==> config.mk <==
export PLATFORM = asap7
export DESIGN_NAME = fetch_pc_unit
export DESIGN_NICKNAME = d
export VERILOG_FILES = /design/src/rtl/fetch_pc_unit.sv
export SDC_FILE = /design/constraint.sdc
export NUM_CORES = 1
export LEC_CHECK = 0
export ABC_AREA = 1
export BUFFER_PORTS_ARGS = -buffer_cell BUFx2_ASAP7_75t_R
export CAP_MARGIN = 20
export CORE_ASPECT_RATIO = 0.7
export CORE_UTILIZATION = 40
export CORNER = WC
export DETAILED_ROUTE_END_ITERATION = 12
export PLACE_DENSITY = 0.65
export SYNTH_ARGS = -nofsm -noshare
export SYNTH_HDL_FRONTEND = slang
export SYNTH_SLANG_ARGS = --single-unit
export TNS_END_PERCENT = 30
==> constraint.sdc <==
# times in ps, capacitances in fF
create_clock -name clk -period 824 [get_ports clk]
set_input_delay 206 -clock clk [delete_from_list [all_inputs] [get_ports clk]]
set_output_delay 206 -clock clk [all_outputs]
set_load 10 [all_outputs]
==> src/rtl/fetch_pc_unit.sv <==
// fetch_pc_unit: rv32i PC register and single-outstanding instruction fetch stage.
// Optional FETCH_MISALIGN_TRAP_EN: trap misaligned redirect targets instead of masking bits [1:0].
module fetch_pc_unit #(
    parameter int              XLEN     = 32,
    parameter logic [XLEN-1:0] RESET_PC = 32'h0000_0000
) (
    input  logic            clk,
    input  logic            rst,
    input  logic            is_branch,
    input  logic            is_jump,
    input  logic            taken,
    input  logic [XLEN-1:0] target,
    output logic            imem_req_valid,
    input  logic            imem_req_ready,
    output logic [XLEN-1:0] imem_req_addr,
    input  logic            imem_rsp_valid,
    input  logic [XLEN-1:0] imem_rsp_data,
    output logic            if_valid,
    input  logic            if_ready,
    output logic [XLEN-1:0] if_instr,
    output logic [XLEN-1:0] if_pc,
    output logic            misalign_trap,
    output logic [XLEN-1:0] misalign_addr
);
    localparam logic [1:0] S_IDLE = 2'd0;
    localparam logic [1:0] S_REQ  = 2'd1;
    localparam logic [1:0] S_WAIT = 2'd2;
    localparam logic [1:0] S_HOLD = 2'd3;

    logic [1:0]      state_q, state_d;
    logic [XLEN-1:0] pc_q, pc_d;
    logic            kill_q, kill_d;
    logic [XLEN-1:0] if_instr_q, if_instr_d;
    logic [XLEN-1:0] if_pc_q, if_pc_d;
    logic            redirect;
    logic            load;
    logic [XLEN-1:0] tgt;

    assign redirect = is_jump | (is_branch & taken);

`ifdef FETCH_MISALIGN_TRAP_EN
    logic            bad;
    logic            trap_q, trap_d;
    logic [XLEN-1:0] maddr_q, maddr_d;

    // A misaligned redirect still kills/drops in-flight work; only the PC load is suppressed.
    always_comb begin
        bad     = redirect & (target[1:0] != 2'b00);
        load    = redirect & ~bad;
        tgt     = target;
        trap_d  = bad;
        maddr_d = bad ? target : maddr_q;
    end

    always_ff @(posedge clk or posedge rst) begin
        if (rst) begin
            trap_q  <= 1'b0;
            maddr_q <= '0;
        end else begin
            trap_q  <= trap_d;
            maddr_q <= maddr_d;
        end
    end

    assign misalign_trap = trap_q;
    assign misalign_addr = maddr_q;
`else
    localparam logic [XLEN-1:0] ALIGN_MASK = ~(XLEN'(3));

    always_comb begin
        load = redirect;
        tgt  = target & ALIGN_MASK;
    end

    assign misalign_trap = 1'b0;
    assign misalign_addr = '0;
`endif

    always_comb begin
        state_d    = state_q;
        pc_d       = load ? tgt : pc_q;
        kill_d     = kill_q;
        if_instr_d = if_instr_q;
        if_pc_d    = if_pc_q;
        case (state_q)
            S_IDLE: state_d = S_REQ;
            S_REQ: begin
                if (imem_req_ready) begin
                    state_d = S_WAIT;
                    kill_d  = redirect;
                end
            end
            S_WAIT: begin
                if (imem_rsp_valid) begin
                    if (kill_q | redirect) begin
                        kill_d  = 1'b0;
                        state_d = S_REQ;
                    end else begin
                        if_instr_d = imem_rsp_data;
                        if_pc_d    = pc_q;
                        pc_d       = pc_q + XLEN'(4);
                        state_d    = S_HOLD;
                    end
                end else if (redirect) begin
                    kill_d = 1'b1;
                end
            end
            S_HOLD: state_d = (redirect | if_ready) ? S_REQ : S_HOLD;
            default: state_d = S_IDLE;
        endcase
    end

    always_ff @(posedge clk or posedge rst) begin
        if (rst) begin
            state_q    <= S_IDLE;
            pc_q       <= RESET_PC;
            kill_q     <= 1'b0;
            if_instr_q <= '0;
            if_pc_q    <= '0;
        end else begin
            state_q    <= state_d;
            pc_q       <= pc_d;
            kill_q     <= kill_d;
            if_instr_q <= if_instr_d;
            if_pc_q    <= if_pc_d;
        end
    end

    assign imem_req_valid = (state_q == S_REQ);
    assign imem_req_addr  = pc_q;
    assign if_valid       = (state_q == S_HOLD);
    assign if_instr       = if_instr_q;
    assign if_pc          = if_pc_q;
endmodule

==> metrics.csv, run 1 <==
stage,metric,value,unit
synth,Post-Syn Area per Cell,0.134,sq um
drt,M4 wire len,217,microns
worst_setup_path,Reg2Reg Depth,6,
finish,Util after Layout,0.486,
finish,share of layout cells above drive strength 1,0.278,
die,Initial Utilization,0.405,
timing,final hold vios,0,
die,Die Footprint,278,sq um
finish,Post-Layout Cell Count,994,
timing,clock period minus worst slack,586,ps
finish,area delta synth->final,20.1,%
worst_setup_path,start point of the critical path,is_jump,
global_route,first-pass GRT wire length,2.85,mm
timing,Max-slew headroom,0.383,
worst_setup_path,critical path capture point type,flop,
timing,Final TNS setup,0,ps
worst_setup_path,register-to-register setup slack,246,ps
drt,Total Wirelength,1.82,mm
synth,Synth Warn #,1,
cts,clk buf depth,2,
worst_setup_path,"critical path, cell by cell","BUFx2, AOI21x1, AND3x2, BUFx6f, BUFx3, AO21x1",
cts,post-CTS setup buffers,0,
cts,Worst-path clk slew,45,ps
place,cell count after placement,978,
synth,Post-Syn Area,85.8,sq um
place,gp weighted congestion,0.548,
run,max-capacitance violation count,0,
cts,TritonCTS clock tree,done,
timing,"Setup violations, final",0,
cts,TritonCTS Buffers,9,
die,Ports,203,
synth,ys flop type,DFFASRHQNx1,
timing,WHS,82.4,ps
worst_setup_path,kind of critical path,in -> reg,
drt,M2 Routed Length,761,microns
die,standard-cell row count,45,
die,Core Area,212,sq um
cts,Clock Root Buffer,BUFx4,
synth,distinct cell type count after synthesis,34,
finish,Layout fillers,1210,
drt,routed wl M3,740,microns
cts,CTS resizes,0,
cts,Clock Sinks,99,
worst_setup_path,Worst Path Arrival,658,ps
global_route,total grt overflow,0,
global_route,All-Layer GR Usage,0.0805,
drt,Vias/cell,6.11,
drt,DRC,0,
worst_setup_path,r2r startpoint,state_q[1],
timing,crit share post-route,0.712,
worst_setup_path,Setup crit end,if_instr[8],
worst_setup_path,Worst setup SP type,primary input,
drt,detailed-route via count,6072,
place,Port Buf Inserts,167,
synth,fraction of registers with async set/reset,1.00,
global_route,number of global-route vias before repair,5572,
hold_path,Hold WC Path Type,reg -> reg,
synth,post-synthesis sequential area ratio,0.437,
timing,worst-margin pin slew,197,ps
die,die width,19.5,microns
pwr,Peak VDD IR,1320,uV
drt,average routed wire per standard cell,1.83,microns
worst_setup_path,r2r endpoint,if_instr[8],
timing,fmax,1710,MHz
drt,Starting DRT DRC Count,196,
worst_setup_path,"slowest stage delay, CP",124,ps
pwr,PwrDens,5610,nW/um^2
worst_setup_path,"Slowest-stage cell, CP",AND3x2,
cts,H-tree Lvls,3,
global_route,pin count of the biggest net entering global routing,52,
finish,NumNets Final,971,
hold_path,hold path cells,1,
timing,final slew viol count,0,
timing,RSZ-0062 raised after global routing,no,
cts,worst skew pair latency,100,ps
finish,Ant. Diodes,0,
timing,final worst clock skew,7.98,ps
synth,cell count after synthesis,640,
drt,Pre-antenna DRT Iters,4,
worst_setup_path,worst-path maximum fanout,43,
worst_setup_path,Critical Path RT,895,ps
drt,Post-DRT Antenna Nets,0,
pwr,Lkg Pwr,888,nW
synth,number of synthesized register bits,99,
place,Final HPWL DP,1.42,mm
status,status,finished clean,
cts,Post-CTS Hold Buffers,0,
die,die height,14.3,microns
-- synthesized netlist by cell type, types with 8 or more instances --
cell type / instances / area [sq um]
NAND2x1: 51 / 4.46
AOI21x1: 13 / 1.52
NOR2x1: 98 / 8.57
DFFASRHQNx1: 99 / 37.5
INVx1: 116 / 5.07
AOI22x1: 8 / 1.17
XOR2x2: 8 / 1.28
AO21x1: 68 / 5.95
BUFx2: 40 / 2.92
BUFx12f: 8 / 2.10
AND2x2: 27 / 2.36
OAI21x1: 39 / 4.55
-- routing by layer --
layer  global-route usage  up-vias  share of wire
M7                      0        -              0
M6                      0        0              0
M5                 0.0286        0          0.054
M4                 0.0375      134           0.12
M3                  0.134      400           0.41
M2                  0.200     3220           0.42
M1                      -     2318              -
-- critical path, delay by kind of cell --
kind	cells	cell delay, ps
buffers and inverters	3	183
AOI/OAI and AO/OA	2	108
and+or+nand+nor	1	124
-- sequential cells by signal, summed over array words and instances, names as in the netlist --
signal	flops
if_pc	32
state_q	2
if_instr	32
kill_q	1
imem_req_addr	32
-- worst min path at each step --
stage | startpoint | end | slack, ps
final | if_pc[25] | if_pc[25] | 82
after global routing | if_pc[17] | if_pc[17] | 86
after CTS | if_pc[25] | if_pc[25] | 83
after detailed placement | if_pc[25] | if_pc[25] | 84
after global placement | if_pc[25] | if_pc[25] | 83
after floorplan | if_pc[16] | if_pc[16] | 80
-- final cells by class --
type	count	area, sq um	share of cell area
Timing Repair Buffer	176	13.1	0.127
Tap cell	90	2.62	0.0255
Tie cell	132	5.77	0.0560
Multi-Input combinational cell	362	36.8	0.357
Clock inverter	6	0.802	0.00778
Sequential cell	99	37.5	0.364
Inverter	119	5.29	0.0514
Clock buffer	10	1.09	0.0106
-- stage by stage --
| step | total power (W) | area [sq um] | setup WS, ps |
|---|---|---|---|
| 6_report | 0.000578 | 103 | 238 |
| 5_1_grt | 0.000597 | 103 | 232 |
| 4_1_cts | 0.000582 | 103 | 252 |
| 3_5_place_dp | 0.000520 | 101 | 138 |
| 3_3_place_gp | 0.000519 | 101 | 142 |
| 2_1_floorplan | 0.000461 | 91.5 | 154 |
-- cells in the final DEF, fill, tap and decap left out, types with 4 or more instances in the layout --
| cell | netlist | layout |
|---|---|---|
| AND2x2 | 27 | 27 |
| AND3x1 | 7 | 7 |
| AO21x1 | 68 | 68 |
| AO22x1 | 4 | 4 |
| AOI21x1 | 13 | 13 |
| AOI22x1 | 8 | 8 |
| BUFx2 | 40 | 170 |
| BUFx4 | 0 | 9 |
| DFFASRHQNx1 | 99 | 99 |
| INVx1 | 116 | 115 |
| NAND2x1 | 51 | 51 |
| NAND2x2 | 6 | 6 |
| NAND3x1 | 7 | 7 |
| NOR2x1 | 98 | 98 |
| NOR2x2 | 7 | 7 |
| OAI21x1 | 39 | 39 |
| TIEHIx1 | 1 | 99 |
| TIELOx1 | 1 | 33 |
| XOR2x2 | 8 | 8 |
-- cells by family (layout without fill, tap and decap cells) --
group	after synthesis	after routing	share of synthesized area
xor gates and xnor gates	8	8	0.0150
and+or+nand+nor	213	213	0.239
AOI/OAI and AO/OA	141	141	0.175
buffers and inverters	177	311	0.133
DFF	99	99	0.437
other	2	132	0.00102
-- report_power, final --
| part | internal (W) | switching [W] |
|---|---|---|
| logic | 0.0000901 | 0.000229 |
| clock network | 0.0000224 | 0.0000404 |
| registers | 0.000164 | 0.0000311 |
No activity file was read; power rests on OpenSTA's default activity.
==> inputs of run 2 (changes only) <==
PLACE_DENSITY = 0.68   (was 0.65)
clock period = 500 ps   (was 824 ps; I/O delays follow)
==> run 2 against run 1 <==
Compared with the run above: global-route usage decreased by 0.063 points; core utilization increased by 0.87 points; first-iteration DRC count decreased by 39%; flip-flop and latch count unchanged; clock power increased by 70%; cell count increased by 1.6%; design area increased by 1.8%; clock skew increased by 0.40 ps; wire length decreased by 0.11%; hold slack got worse by 36 ps; worst setup slack got worse by 220 ps; register-to-register slack got worse by 190 ps; largest cell class unchanged; largest power group unchanged.
==> metrics.csv, run 2 (same netlist as run 1, synthesis figures left out) <==
stage,metric,value,unit,change
status,status,finished clean,,
timing,"Setup violations, final",0,,unchanged
timing,final slew viol count,0,,unchanged
worst_setup_path,Critical Path RT,375,ps,-520 ps
drt,Post-DRT Antenna Nets,0,,unchanged
cts,H-tree Lvls,3,,unchanged
timing,final worst clock skew,8.38,ps,+0.397 ps
hold_path,hold path cells,2,,+1
die,die height,14.3,microns,unchanged
global_route,total grt overflow,0,,unchanged
pwr,PwrDens,9150,nW/um^2,+63%
die,Initial Utilization,0.405,,unchanged
cts,Worst-path clk slew,45,ps,about the same
finish,Layout fillers,1200,,-0.83%
finish,"commonest non-fill, non-tap cell in the layout",BUFx2,,
drt,M2 Routed Length,740,microns,-2.8%
timing,final hold vios,0,,unchanged
finish,share of layout cells above drive strength 1,0.290,,+0.0126
timing,Final TNS setup,0,ps,unchanged
die,die width,19.5,microns,unchanged
hold_path,WHS Endpoint,state_q[0],,
worst_setup_path,kind of critical path,reg -> out,,
timing,Max-slew headroom,0.511,,+0.128
global_route,pin count of the biggest net entering global routing,43,,-17%
worst_setup_path,"critical path, cell by cell","BUFx2, NOR2x1, BUFx2",,
hold_path,Hold WC Path Type,in -> reg,,
timing,worst-margin pin slew,156,ps,-40.9 ps
worst_setup_path,"slowest stage delay, CP",100,ps,-24 ps
worst_setup_path,CP most frequent cell,BUFx2,,
die,Core Area,212,sq um,unchanged
timing,fmax,2090,MHz,
finish,Util after Layout,0.495,,+0.00867
cts,Post-CTS Hold Buffers,0,,unchanged
worst_setup_path,Worst setup SP type,flop,,
global_route,first-pass GRT wire length,2.84,mm,-0.46%
drt,Pre-antenna DRT Iters,4,,unchanged
worst_setup_path,r2r endpoint,imem_req_addr[28],,
worst_setup_path,r2r startpoint,state_q[1],,
cts,CTS resizes,0,,unchanged
worst_setup_path,"Slowest-stage cell, CP",DFFASRHQNx1,,
worst_setup_path,register-to-register setup slack,55,ps,-191 ps
cts,post-CTS setup buffers,0,,unchanged
drt,average routed wire per standard cell,1.80,microns,-1.7%
drt,Vias/cell,6.03,,-1.3%
finish,Post-Layout Cell Count,1010,,+1.6%
finish,area delta synth->final,22.2,%,
cts,clk buf depth,2,,unchanged
place,cell count after placement,994,,+1.6%
cts,Clock Root Buffer,BUFx4,,
worst_setup_path,Worst Path Arrival,354,ps,-304 ps
global_route,number of global-route vias before repair,5620,,+0.86%
worst_setup_path,worst-path maximum fanout,4,,-91%
global_route,All-Layer GR Usage,0.0799,,-0.000631
drt,Starting DRT DRC Count,119,,-39%
worst_setup_path,critical path capture point type,output port,,
worst_setup_path,Reg2Reg Depth,7,,+1
timing,RSZ-0062 raised after global routing,no,,
drt,Total Wirelength,1.82,mm,-0.11%
timing,crit share post-route,0.957,,
cts,worst skew pair latency,99,ps,about the same
drt,M4 wire len,195,microns,-10%
place,Port Buf Inserts,167,,unchanged
run,max-capacitance violation count,0,,unchanged
finish,NumNets Final,987,,+1.6%
cts,TritonCTS clock tree,done,,
drt,DRC,0,,unchanged
cts,Clock Sinks,99,,unchanged
hold_path,Worst Min Path Start,imem_req_ready,,
cts,TritonCTS Buffers,9,,unchanged
pwr,Lkg Pwr,959,nW,+8.1%
place,gp weighted congestion,0.556,,+1.4%
die,Ports,203,,unchanged
die,Die Footprint,278,sq um,unchanged
pwr,Peak VDD IR,2050,uV,+55%
finish,Ant. Diodes,0,,unchanged
worst_setup_path,start point of the critical path,state_q[0],,
die,standard-cell row count,45,,unchanged
timing,clock period minus worst slack,479,ps,
pwr,post-layout power,0.000959,W,+66%
place,Final HPWL DP,1.44,mm,+1.5%
drt,detailed-route via count,6089,,+0.28%
finish,"commonest non-fill, non-tap cells in the layout","BUFx2 (176), INVx1 (115), DFFASRHQNx1 (99), TIEHIx1 (99), NOR2x1 (98)",,
drt,routed wl M3,775,microns,+4.7%
-- run 2: worst max-delay path, delay by kind of cell (launching register included) --
| kind | cells | cell delay, ps |
|---|---|---|
| buffers and inverters | 2 | 117 |
| DFF | 1 | 100 |
| and+or+nand+nor | 1 | 37 |
-- run 2: how the worst max path moves through the flow --
stage / to / cells after the start
2_1_floorplan: imem_req_addr[21] / 7
3_3_place_gp: imem_req_addr[28] / 8
3_5_place_dp: imem_req_addr[28] / 8
4_1_cts: imem_req_valid / 3
5_1_grt: imem_req_valid / 3
6_report: imem_req_valid / 3
-- run 2: layer usage --
metal,global-route usage,share of wire,vias up
M7,0,0,-
M6,0,0,0
M5,0.0308,0.057,0
M4,0.0390,0.11,135
M3,0.140,0.43,380
M2,0.186,0.41,3224
M1,-,-,2350
-- run 2: through the flow --
stage                     hold WS (ps)  instance area, sq um  setup WS (ps)
after global routing              38.1                   105           3.56
after global placement            82.7                   103           37.1
final                             46.7                   105           21.3
after floorplan                   79.8                  91.5           80.8
after CTS                         42.8                   105           17.7
after detailed placement          83.2                   103           34.9
-- run 2: power by group --
part | internal [W] | switching [W]
Combinational | 0.000152 | 0.000380
Clock | 0.0000428 | 0.0000643
Sequential | 0.000270 | 0.0000499
-- run 2: layout make-up --
class / instances / area (sq um) / area share
clock inverter: 4 / 0.394 / 0.00375
multi-input combinational: 362 / 36.8 / 0.351
sequential: 99 / 37.5 / 0.358
tap: 90 / 2.62 / 0.0250
clock buffer: 12 / 1.37 / 0.0131
tie: 132 / 5.77 / 0.0551
timing repair buffer: 192 / 15.1 / 0.144
inverter: 119 / 5.29 / 0.0505
==> inputs of run 3 (changes only) <==
CORE_UTILIZATION = 48   (was 40)
PLACE_DENSITY = 0.79   (was 0.68)
==> run 3 against run 2 <==
Compared with the run above: sequential share of layout area rose by 0.27 points; flip-flop and latch count unchanged; clock skew decreased by 0.67 ps; clock-buffer cell count decreased by 2; cell count decreased by 1.2%; global-route usage up 1.2 points; clock power decreased by 8%; register-to-register slack got worse by 12 ps; die area fell by 15%; first-iteration DRC count rose by 22%; design area decreased by 0.75%; via count grew 2.2%; critical path type unchanged; largest cell class unchanged.
==> metrics.csv, run 3 (same netlist as run 1, synthesis figures left out) <==
stage,metric,value,unit,change
die,Die Footprint,237,sq um,-15%
drt,Pre-antenna DRT Iters,3,,-1
drt,average routed wire per standard cell,1.79,microns,-0.64%
drt,DRC,0,,unchanged
worst_setup_path,critical path capture point type,output port,,
cts,TritonCTS Buffers,9,,unchanged
cts,TritonCTS clock tree,done,,
cts,Worst-path clk slew,46,ps,about the same
timing,clock period minus worst slack,489,ps,+10.1 ps
die,die height,13.2,microns,-7.5%
finish,"commonest non-fill, non-tap cells in the layout","BUFx2 (176), INVx1 (115), DFFASRHQNx1 (99), TIEHIx1 (99), NOR2x1 (98)",,
cts,clk buf depth,2,,unchanged
die,die width,18.0,microns,-7.8%
global_route,All-Layer GR Usage,0.0918,,+0.0119
worst_setup_path,worst-path maximum fanout,5,,+1
die,Initial Utilization,0.487,,+0.0817
finish,share of layout cells above drive strength 1,0.287,,-0.00310
worst_setup_path,Worst setup SP type,flop,,
worst_setup_path,Critical Path RT,375,ps,about the same
global_route,total grt overflow,0,,unchanged
drt,Total Wirelength,1.78,mm,-1.8%
timing,final hold vios,0,,unchanged
die,standard-cell row count,41,,-8.9%
hold_path,Hold WC Path Type,in -> reg,,
finish,"commonest non-fill, non-tap cell in the layout",BUFx2,,
pwr,Lkg Pwr,926,nW,-3.4%
timing,Final TNS setup,0,ps,unchanged
finish,Post-Layout Cell Count,998,,-1.2%
timing,"Setup violations, final",0,,unchanged
global_route,number of global-route vias before repair,5753,,+2.4%
drt,Vias/cell,6.24,,+3.5%
cts,worst skew pair latency,98,ps,about the same
drt,Post-DRT Antenna Nets,0,,unchanged
pwr,PwrDens,9130,nW/um^2,-0.19%
die,Core Area,176,sq um,-17%
timing,RSZ-0062 raised after global routing,no,,
place,Final HPWL DP,1.42,mm,-1.5%
cts,Clock Root Buffer,BUFx4,,
cts,Post-CTS Hold Buffers,0,,unchanged
place,cell count after placement,982,,-1.2%
drt,Starting DRT DRC Count,145,,+22%
cts,Clock Sinks,99,,unchanged
timing,fmax,2050,MHz,-2.1%
global_route,first-pass GRT wire length,2.84,mm,unchanged
finish,Ant. Diodes,0,,unchanged
timing,final worst clock skew,7.71,ps,-0.672 ps
timing,Max-slew headroom,0.468,,-0.0432
global_route,pin count of the biggest net entering global routing,50,,+16%
cts,H-tree Lvls,3,,unchanged
finish,Util after Layout,0.590,,+0.0954
place,gp weighted congestion,0.571,,+2.7%
finish,area delta synth->final,21.3,%,
status,status,finished clean,,
timing,worst-margin pin slew,170,ps,+13.8 ps
place,Port Buf Inserts,167,,unchanged
pwr,Peak VDD IR,6140,uV,+200%
timing,final slew viol count,0,,unchanged
cts,post-CTS setup buffers,0,,unchanged
finish,Layout fillers,959,,-20%
cts,CTS resizes,0,,unchanged
worst_setup_path,kind of critical path,reg -> out,,
worst_setup_path,Worst Path Arrival,364,ps,+10 ps
drt,detailed-route via count,6225,,+2.2%
die,Ports,203,,unchanged
finish,NumNets Final,983,,-0.41%
run,max-capacitance violation count,0,,unchanged
timing,crit share post-route,0.978,,+0.0201
-- run 3: cell count changes in the layout (fill, tap and decap cells not counted) --
cell          delta
BUFx6f           -4
BUFx8            -1
BUFx10           -1
INVx4            +1
CKINVDCx5p33     +1
-- run 3: final timing paths --
| check | start | slack, ps | end | cells after the start |
|---|---|---|---|---|
| min in group asynchronous | rst | 62 | if_instr[16] | 2 |
| hold / removal | imem_req_ready | 45 | state_q[0] | 2 |
| hold reg to reg | if_pc[25] | 82 | if_pc[25] | 1 |
| max in group asynchronous | rst | 303 | imem_req_addr[12] | 3 |
| setup reg to reg | state_q[1] | 44 | imem_req_addr[5] | 5 |
| setup / recovery | imem_req_addr[21] | 11 | imem_req_addr[21] | 2 |
-- run 3: cell type report --
type | count | area, sq um | share of cell area
clock buffer | 10 | 0.991 | 0.00953
clock inverter | 6 | 0.802 | 0.00770
inverter | 119 | 5.29 | 0.0508
multi-input combinational | 362 | 36.8 | 0.354
sequential | 99 | 37.5 | 0.361
tap | 82 | 2.39 | 0.0230
tie | 132 | 5.77 | 0.0555
timing repair buffer | 188 | 14.5 | 0.139
-- run 3: stage by stage --
stage          total power (W)  instance area, sq um  setup slack [ps]  hold slack, ps
2_1_floorplan         0.000759                  91.5              80.8            79.8
3_3_place_gp          0.000855                   102              38.3            83.4
3_5_place_dp          0.000859                   102              35.3            83.9
4_1_cts               0.000956                   104              13.6            42.5
5_1_grt               0.000981                   104              4.17            39.8
6_report              0.000950                   104              11.2            45.4
-- run 3: routing by layer --
layer,track usage,wire (microns),vias up
M7,0,0,-
M6,0,0,0
M5,0.0328,97,2
M4,0.0439,232,137
M3,0.160,767,431
M2,0.221,685,3313
M1,-,-,2342
-- run 3: worst max-delay path, stage by stage, from the launching register on --
cell and delay, ps:
DFFASRHQNx1 135, INVx1 56, BUFx2 74
-- run 3: report_power, final --
group	leakage [nW]	switching, W	internal (W)	total (W)
Clock	25.8	0.0000655	0.0000331	0.0000987
Combinational	649	0.000380	0.000151	0.000531
Sequential	252	0.0000503	0.000270	0.000320
Total	926	0.000496	0.000454	0.000950
